`config.mk`:
```
export PLATFORM = ihp-sg13g2
export DESIGN_NAME = apb_cmd_master
export DESIGN_NICKNAME = d
export VERILOG_FILES = /design/src/rtl/apb_cmd_master.sv
export SDC_FILE = /design/constraint.sdc
export NUM_CORES = 1
export LEC_CHECK = 0
export BUFFER_PORTS_ARGS = -buffer_cell sg13g2_buf_4
export CAP_MARGIN = 10
export CORE_MARGIN = 20
export CORE_UTILIZATION = 43
export DETAILED_ROUTE_END_ITERATION = 12
export GPL_ROUTABILITY_DRIVEN = 1
export PLACE_DENSITY = 0.7
export SLEW_MARGIN = 15
export SYNTH_ARGS = -nofsm -noshare
export SYNTH_HDL_FRONTEND = slang
export SYNTH_SLANG_ARGS = --single-unit
export TNS_END_PERCENT = 50
```
`constraint.sdc`:
```
create_clock -name sys_clk -period 2.14 [get_ports sys_clk]
set_clock_uncertainty 0.05 [all_clocks]
set_input_delay 0.428 -clock sys_clk [delete_from_list [all_inputs] [get_ports sys_clk]]
set_output_delay 0.428 -clock sys_clk [all_outputs]
set_load 0.02 [all_outputs]
```
`src/rtl/apb_cmd_master.sv`:
```
// apb_cmd_master: valid/ready command front end issuing one APB3 transfer at a time with wait-state timeout
module apb_cmd_master #(
  parameter int ADDR_W  = 8,
  parameter int DATA_W  = 8,
  parameter int TIMEOUT = 16
) (
  input  logic              sys_clk,
  input  logic              sys_reset,
  input  logic              cmd_valid,
  output logic              cmd_ready,
  input  logic              cmd_write,
  input  logic [ADDR_W-1:0] cmd_addr,
  input  logic [DATA_W-1:0] cmd_wdata,
  output logic              rsp_valid,
  input  logic              rsp_ready,
  output logic [DATA_W-1:0] rsp_rdata,
  output logic              rsp_err,
  output logic              rsp_timeout,
  output logic              PSEL,
  output logic              PENABLE,
  output logic              PWRITE,
  output logic [ADDR_W-1:0] PADDR,
  output logic [DATA_W-1:0] PWDATA,
  input  logic [DATA_W-1:0] PRDATA,
  input  logic              PREADY,
  input  logic              PSLVERR
);
  localparam int CW = TIMEOUT > 0 ? $clog2(TIMEOUT + 1) : 1;
  localparam logic [CW-1:0] LAST = CW'(TIMEOUT > 0 ? TIMEOUT - 1 : 0);
  typedef enum logic [1:0] {IDLE, SETUP, ACCESS, RESP} state_t;
  state_t state;
  logic [CW-1:0] wait_cnt;
  logic abort;
  assign abort = (TIMEOUT != 0) && (wait_cnt == LAST);
  // Transfer sequencer: all handshake and APB outputs are registered alongside the state
  always_ff @(posedge sys_clk) begin
    if (sys_reset) begin
      state       <= IDLE;
      cmd_ready   <= 1'b1;
      rsp_valid   <= 1'b0;
      rsp_rdata   <= '0;
      rsp_err     <= 1'b0;
      rsp_timeout <= 1'b0;
      PSEL        <= 1'b0;
      PENABLE     <= 1'b0;
      PWRITE      <= 1'b0;
      PADDR       <= '0;
      PWDATA      <= '0;
      wait_cnt    <= '0;
    end else begin
      case (state)
        IDLE: if (cmd_valid) begin
          PWRITE    <= cmd_write;
          PADDR     <= cmd_addr;
          PWDATA    <= cmd_wdata;
          PSEL      <= 1'b1;
          cmd_ready <= 1'b0;
          state     <= SETUP;
        end
        SETUP: begin
          PENABLE  <= 1'b1;
          wait_cnt <= '0;
          state    <= ACCESS;
        end
        ACCESS: if (PREADY) begin
          rsp_rdata   <= PWRITE ? '0 : PRDATA;
          rsp_err     <= PSLVERR;
          rsp_timeout <= 1'b0;
          rsp_valid   <= 1'b1;
          PSEL        <= 1'b0;
          PENABLE     <= 1'b0;
          state       <= RESP;
        end else if (abort) begin
          rsp_rdata   <= '0;
          rsp_err     <= 1'b1;
          rsp_timeout <= 1'b1;
          rsp_valid   <= 1'b1;
          PSEL        <= 1'b0;
          PENABLE     <= 1'b0;
          state       <= RESP;
        end else if (wait_cnt != '1) begin
          wait_cnt <= wait_cnt + CW'(1);
        end
        RESP: if (rsp_ready) begin
          rsp_valid <= 1'b0;
          cmd_ready <= 1'b1;
          state     <= IDLE;
        end
        default: state <= IDLE;
      endcase
    end
  end
endmodule

```
Word-level counts from Yosys, hierarchy flattened

Cells that the tools add are included.

Flip-flop bits (word level): 38
Bits in latches: 0
RAM bits: 0
ROM bits: 0
Input port bits: 31
Output and inout bits: 31
Memories: 0

$add $sub $neg: 1
Multiply operators: 0
Divide/modulo/power cells: 0
$lt $le $gt $ge: 0
Equality and inequality tests: 11
Shift operators: 0
Muxes and demuxes: 26
Bitwise logic cells: 0
Reductions and logical operators: 14

Operators with widths:

| cell                  | count |
|---|---|
| $mux W8               | 3 |
| $mux W5               | 3 |
| $reduce_and A3 Y1     | 4 |
| $mux W1               | 10 |
| $ne A2 B2 Y1 const B  | 5 |
| $pmux W5 S2           | 1 |
| $reduce_bool A2 Y1    | 5 |
| $mux W2               | 4 |
| $pmux W1 S2           | 4 |
| $pmux W2 S4           | 1 |
| $reduce_and A2 Y1     | 3 |
| $add A5 B1 Y5 const B | 1 |
| $eq A5 B4 Y1 const B  | 1 |
| $ne A5 B5 Y1 const B  | 1 |
| $eq A2 B2 Y1 const B  | 2 |
| $reduce_and A4 Y1     | 1 |
| $ne A3 B3 Y1 const B  | 1 |
| $eq A2 B1 Y1 const B  | 1 |
| $logic_not A2 Y1      | 1 |

Longest topological paths before layout

Gate-level depths: netlist of run 1.

Word-level depth: 5
Depth in mapped cells: 6
Depth with buffers taken out: 4

Worst setup path after synthesis of run 1

No wires, ideal clock.

Kind: input to register
From: input PREADY
To: register rsp_rdata[0]
Setup time: 122 ps
Data arrival time: 962 ps
Required time: 1968 ps
Path slack: 1006 ps
Cell stages on the path: 3
Path buffers: 1
Cell sequence: o21ai_1 buf_4 mux2_1

Word-level cells in the longest chain between the ends: 2
Elaborated cells between the ends (all ways): 3

RTL lines:

| item                                | RTL line | source |
|---|---|---|
| start, declared                     | 25       | `input logic PREADY,` |
| $reduce_bool A2 Y1 (no source line) | --       |  |
| $reduce_and A2 Y1 (no source line)  | --       |  |
| end signal, assigned                | 66       | `rsp_rdata <= PWRITE ? '0 : PRDATA;` |
| end, declared                       | 16       | `output logic [DATA_W-1:0] rsp_rdata,` |

Parallel ways exist; a longest one is shown, timed or not.
A chain may end at the register's enable or synchronous reset.

Worst setup path in the final report of run 1

From: register wait_cnt[1]
To: register rsp_rdata[2]

Word-level cells in the longest chain between the ends: 3

RTL lines:

| item                                | RTL line | source |
|---|---|---|
| start, declared                     | 32       | `logic [CW-1:0] wait_cnt;` |
| start signal, assigned              | 82       | `wait_cnt <= wait_cnt + CW'(1);` |
| $eq A5 B4 Y1                        | 34       | `assign abort = (TIMEOUT != 0) && (wait_cnt == LAST);` |
| $reduce_bool A2 Y1 (no source line) | --       |  |
| $reduce_and A2 Y1 (no source line)  | --       |  |

Every way passes these cells.

==> results of run 1 <==
how the worst max path moves through the flow:
stage | end | start | cells past startpoint
2_1_floorplan | rsp_rdata[0] | PREADY | 3
3_5_place_dp | rsp_rdata[2] | PREADY | 4
5_1_grt | rsp_rdata[2] | wait_cnt[1] | 5
4_1_cts | PADDR[6] | state[0] | 7
6_report | rsp_rdata[2] | wait_cnt[1] | 5
3_3_place_gp | rsp_rdata[7] | PREADY | 4
cells by family after synthesis:
group	count (synthesis)
other cells	1
mux	8
buf+inv	17
flops	38
compound gates	36
simple gates	77
power by group:
part           internal (mW)  switching (mW)
Sequential              1.01          0.0165
Clock                  0.157           0.155
Combinational         0.0896          0.0896
state kept, by name, summed over array words and instances (netlist names), 2 cells and up:
register / cells
state: 2
PWDATA: 8
rsp_rdata: 8
PADDR: 8
wait_cnt: 5
layer usage:
metal | part of all wire | vias up | track usage
Metal4 | 0 | 0 | 0
Metal3 | 0.43 | 0 | 0.0875
Metal5 | 0 | - | 0
Metal1 | - | 796 | -
Metal2 | 0.57 | 597 | 0.147
critical path: stages (launching register included):
cell      delay, ps
dfrbpq_1        220
nand4_1          80
nor2_2           40
o21ai_1         260
buf_1           280
mux2_1          210
Yosys cell counts, types with 4 or more instances:
cell type	n
nor2_1	6
and2_1	10
nor2b_1	9
buf_1	5
nor3_1	4
nand2_1	36
mux2_1	8
dfrbpq_1	38
o21ai_1	5
inv_1	9
a21oi_1	28
area by class of cell:
type | count | area [µm²] | share of cell area
Sequential cell | 38 | 1860 | 0.420
Multi-Input combinational cell | 121 | 1140 | 0.256
Timing Repair Buffer | 72 | 967 | 0.218
Tie cell | 38 | 276 | 0.0622
Clock buffer | 9 | 131 | 0.0295
Inverter | 9 | 49.0 | 0.0111
Clock inverter | 2 | 10.9 | 0.00246
metrics by stage:
stage	hold slack (ps)	total power [mW]	area (µm²)	setup slack [ps]	util
after floorplan	216	1.12	3400	1010	-
after global placement	229	1.22	4290	722	0.636
after global routing	254	1.57	4430	766	0.657
after CTS	242	1.53	4430	870	0.657
after detailed placement	229	1.22	4290	725	0.636
final	240	1.52	4430	867	0.657
==> results.txt, run 1 <==
R2r setup slk = 870 ps
Largest net degree at the start of global routing = 9
Largest cells by area after synthesis = dfrbpq_1 60%, nand2_1 8.4%, a21oi_1 8.1%
Sequential share of the synthesized area = 0.595
FILL cells = 355
Routed vias/inst = 4.82
Number of I/O port buffers = 61
Slew HR = 0.874
CTS max path bufs = 2
TritonCTS clock tree = done
Yosys top cell area share = 0.595
Cells after DPL = 278
Post-Syn Instances = 177
DRT iter0 DRCs = 31
Data required, critical path = 2190 ps
Vias in the first global route = 1,572
Dominant cell type by area after synthesis = dfrbpq_1
ANT cells = 0
Flops & latches, synth = 38
Area delta synth->final = 41.6%
Hold Path Sink = wait_cnt[4]
Post-route DRC = 0
Setup crit end kind = flop
CTS resizes = 0
Hold Crit Depth = 1
Startpoint Class = flop
Drt pass-1 iters = 4
Post-CTS setup buffers = 0
Ys flop type = dfrbpq_1
Final TNS setup = 0 ps
Worst-Margin Slew = 316 ps
Lkg Pwr = 170 nW
Overflow after GRT = 0
Worst-path fanout max = 8
Ratio of cells with drive above 1 in the final layout = 0.256
Reg2Reg Launch Point = wait_cnt[1]
Root buf cell = buf_4
CP arrival = 1330 ps
Drt wl/cell = 20.9 µm
Initial antenna violation count = 0
First-pass GRT wire length = 9.73 mm
Wire length on Metal2 = 3.45 mm
RR Endpoint = rsp_rdata[2]
Worst skew pair latency = 220 ps
Die area = 15,700 µm²
Max cap viols = 0
RSZ-0062 raised after global routing = false
Main combinational cell family by area after synthesis = simple AND/OR/NAND/NOR gates
Hold Crit Class = reg -> reg
Synth unique cells = 24
Tot GR Track Use = 0.0567
Status = complete, no violations
Highest clock rate = 786 MHz
WL final = 6.05 mm
Final Hold Vio Count = 0
Post-Syn Area = 3130 µm²
Most common cell after layout, fill and taps aside = buf_4
RD Place Congestion = 0.522
R2R depth = 5
Chip Width = 125 µm
Starting Density = 0.464
Peak supply drop = 1530 µV
Vias = 1,393
Critical path class = reg -> reg
Setup Viol. Count Final = 0
Routed wl Metal4 = 0 µm
Post-route insts no fill = 289
H-tree lvl count = 3
Tmin final = 1270 ps
Xor and xnor fraction of the mapped netlist area = 0
Yosys warnings = 1
Max-fanout violation count = 0
Fin crit share = 0.595
Final ANT Viol Nets = 0
Hold wc startpoint = wait_cnt[4]
Tap cells = 0
Die Y-Extent = 125 µm
Final net count = 320
Core Area = 6740 µm²
Most frequent cells in the layout = 70 x buf_4, 38 x dfrbpq_1, 38 x tiehi
Standard-cell rows = 21
Clock sink count = 38
Simple logic cell fraction of the synthesized area = 0.208
Hold_buf cts = 0
Cts bufs inserted = 9
Post-synthesis compound-gate area fraction = 0.108
Io pins = 62
Clock Pin Slew Worst Setup and Hold Paths = 40 ps
Pwr/cell area = 342 nW/µm²
Avg Inst Size Synth = 17.7 µm²
Post-synthesis mux area share = 0.0464
Max Slew Vio Count = 0
Hpwl dp = 4.90 mm
Wire length on Metal3 = 2.60 mm
No activity file was read; power rests on OpenSTA's default activity.
==> run 2, diff against run 1 <==
--- a/config.mk
+++ b/config.mk
@@ -5,13 +5,14 @@
 export SDC_FILE = /design/constraint.sdc
 export NUM_CORES = 1
 export LEC_CHECK = 0
+export ABC_AREA = 1
 export BUFFER_PORTS_ARGS = -buffer_cell sg13g2_buf_4
 export CAP_MARGIN = 10
 export CORE_MARGIN = 20
 export CORE_UTILIZATION = 43
 export DETAILED_ROUTE_END_ITERATION = 12
 export GPL_ROUTABILITY_DRIVEN = 1
-export PLACE_DENSITY = 0.7
+export PLACE_DENSITY = 0.73
 export SLEW_MARGIN = 15
 export SYNTH_ARGS = -nofsm -noshare
 export SYNTH_HDL_FRONTEND = slang
==> constraint.sdc (replaced) <==
create_clock -name sys_clk -period 1.1 [get_ports sys_clk]
set_clock_uncertainty 0.05 [all_clocks]
set_input_delay 0.22 -clock sys_clk [delete_from_list [all_inputs] [get_ports sys_clk]]
set_output_delay 0.22 -clock sys_clk [all_outputs]
set_load 0.02 [all_outputs]
==> run 2 against run 1 <==
  * Combinational power rose to 2.9 times the previous value
  * Critical endpoint is now rsp_rdata[5]
  * Largest power group unchanged
  * Setup slack worse by 830 ps
  * Global-route usage up 0.27 points
  * Via count up 9.0%
==> results.txt, run 2 <==
Status = complete, no violations
Tmin final = 1070 ps (-206 ps)
Design area = 4530 µm² (+2.2%)
H-tree lvl count = 3 (unchanged)
Drt pass-1 iters = 4 (unchanged)
Largest net degree at the start of global routing = 9 (unchanged)
Dominant cell type by area after synthesis = dfrbpq_1
Final Power = 3.22 mW (+110%)
DRT iter0 DRCs = 76 (+150%)
Standard-cell rows = 21 (unchanged)
Chip Width = 125 µm (-0.14%)
Starting Density = 0.465 (+0.000741)
R2r setup slk = 30 ps (-830 ps)
Final ANT Viol Nets = 0 (unchanged)
Post-DP Area = 4300 µm² (+0.17%)
Max Slew Vio Count = 0 (unchanged)
Root buf cell = buf_4
TritonCTS clock tree = done
Cell family with the largest share of critical-path delay = simple AND/OR/NAND/NOR gates
Setup crit end kind = flop
Vias in the first global route = 1,602 (+1.9%)
CP most frequent cell = nand2_2
Flops & latches, synth = 38 (unchanged)
Clock Pin Slew Worst Setup and Hold Paths = 40 ps (about the same)
Post-Syn Area = 3120 µm² (-0.41%)
RR Endpoint = rsp_rdata[5]
Avg Inst Size Synth = 15.9 µm² (-10%)
Initial antenna violation count = 0 (unchanged)
Hold Crit Depth = 2 (+1)
Vias = 1,518 (+9.0%)
Peak supply drop = 4080 µV (+170%)
Cts bufs inserted = 9 (unchanged)
Most frequent cells in the layout = 71 x buf_4, 38 x tiehi, 38 x inv_1
Critical path class = reg -> reg
First-pass GRT wire length = 10.1 mm (+4.3%)
Hpwl dp = 5.25 mm (+7.1%)
ANT cells = 0 (unchanged)
Routed wl Metal4 = 108 µm (+108 µm)
Hold_buf cts = 0 (unchanged)
Startpoint Class = flop
Setup crit start = wait_cnt[1]
Data required, critical path = 1160 ps (-1030 ps)
Worst skew pair latency = 220 ps (about the same)
Worst-Margin Slew = 176 ps (-140 ps)
Final net count = 350 (+9.4%)
Max-fanout violation count = 0 (unchanged)
Fin crit share = 0.970 (+0.375)
Largest cells by area after synthesis = dfrbpq_1 60%, a21oi_1 8.4%, nand2_1 6.8%
Routed vias/inst = 4.76 (-1.3%)
Sequential share of the synthesized area = 0.598 (+0.00243)
Number of I/O port buffers = 61 (unchanged)
Yosys warnings = 1 (unchanged)
Hold Path Sink = PENABLE
WL final = 6.46 mm (+6.8%)
Ys flop type = dfrbpq_1
R2R depth = 9 (+4)
Post-Syn Instances = 196 (+11%)
Most common cell after layout, fill and taps aside = buf_4
Max incr delay on CP = 200 ps (-80 ps)
Core Util, Final = 0.675 (+0.0183)
Clock sink count = 38 (unchanged)
Buffers & Inverters on Critical Path = 1 (unchanged)
Wire length on Metal3 = 2.80 mm (+7.6%)
Crit-path slowest cell = dfrbpq_2
Worst-path fanout max = 5 (-3)
CTS max path bufs = 2 (unchanged)
Die Y-Extent = 125 µm (-0.14%)
Highest clock rate = 937 MHz (+19%)
Post-route DRC = 0 (unchanged)
Core Area = 6710 µm² (-0.56%)
Overflow after GRT = 0 (unchanged)
Yosys top cell area share = 0.598 (+0.00243)
Ratio of cells with drive above 1 in the final layout = 0.282 (+0.0261)
Tot GR Track Use = 0.0594 (+0.00271)
Pwr/cell area = 712 nW/µm² (+110%)
Die area = 15,700 µm² (-0.28%)
Largest regs = PADDR: 8 flops, PWDATA: 8 flops, rsp_rdata: 8 flops
Drt wl/cell = 20.2 µm (-3.2%)
Final Hold Vio Count = 0 (unchanged)
RD Place Congestion = 0.506 (-3.1%)
Top cells by count, synth = 38 x dfrbpq_1, 36 x inv_1, 29 x a21oi_1, 29 x nand2_1, 19 x o21ai_1
Wire length on Metal2 = 3.55 mm (+3.0%)
Synth unique cells = 21 (-13%)
Final TNS setup = 0 ps (unchanged)
Hold wc startpoint = sys_reset
Reg2Reg Launch Point = wait_cnt[1]
Setup Viol. Count Final = 0 (unchanged)
Tap cells = 0 (unchanged)
CP arrival = 1120 ps (-210 ps)
Max cap viols = 0 (unchanged)
Lkg Pwr = 163 nW (-4.4%)
RSZ-0062 raised after global routing = true
FILL cells = 352 (-0.85%)
Slew HR = 0.930 (+0.0559)
Io pins = 62 (unchanged)
CP Cell Sequence = nand2_2 -> nor2b_2 -> nand3_1 -> nand2_2 -> nand2_2 -> buf_2 -> nor2_2 -> nand2_1 -> nand2_1
Area delta synth->final = 45.4%
Top-count cell post-synth = dfrbpq_1
Hold Crit Class = in -> reg
-- run 2: cell types whose count changed in the layout (fill, tap and decap cells not counted), sizes merged, moves of 2 or more --
cell	change
buf	+11
mux2	-8
inv	+27
and2	-9
and3	-2
nor3	-4
nor2b	-6
nor2	+9
nand3	+4
o21ai	+14
nand2	-4
-- run 2: cell type report --
class / instances / area [µm²] / share of cell area
inverter: 36 / 196 / 0.0433
timing repair buffer: 83 / 1070 / 0.236
clock buffer: 9 / 131 / 0.0288
sequential: 38 / 1870 / 0.412
clock inverter: 2 / 10.9 / 0.00240
multi-input combinational: 113 / 983 / 0.217
tie: 38 / 276 / 0.0609
-- run 2: kinds of logic (layout without fill, tap and decap cells) --
family | Yosys count | after routing | share of synthesized area
simple gates | 61 | 61 | 0.156
flops | 38 | 38 | 0.598
buf+inv | 44 | 130 | 0.0879
other cells | 1 | 38 | 0.00233
compound gates | 52 | 52 | 0.156
-- run 2: per-stage QoR --
step	setup WS (ps)	cells	hold slack (ps)
finish	33.1	319	105
global route	-55.0	319	86.2
CTS	13.5	310	97.4
detailed placement	10.7	299	231
global placement	54.6	299	227
floorplan	130	233	204
-- run 2: how the worst max path moves through the flow --
stage | cells past startpoint | endpoint
floorplan | 8 | rsp_rdata[0]
global placement | 9 | rsp_rdata[4]
detailed placement | 9 | rsp_rdata[1]
CTS | 9 | rsp_rdata[1]
global route | 9 | rsp_rdata[5]
finish | 9 | rsp_rdata[5]
-- run 2: report_power, final --
part / internal (mW) / total [mW] / switching, mW
Clock: 0.305 / 0.613 / 0.308
Sequential: 2.04 / 2.09 / 0.0486
Combinational: 0.247 / 0.524 / 0.277
Total: 2.59 / 3.22 / 0.634
-- run 2: repair_timing --
item                       CTS  global route
setup endpoints to repair    1            15
setup buffers                0             9
pin swaps                    0             1
gates resized for setup      2             7
-- run 2: metal layers --
layer	share of wire	vias up	GRT usage
Metal5	0	-	0
Metal4	0.017	0	0
Metal3	0.43	20	0.0928
Metal2	0.55	640	0.152
Metal1	-	858	-
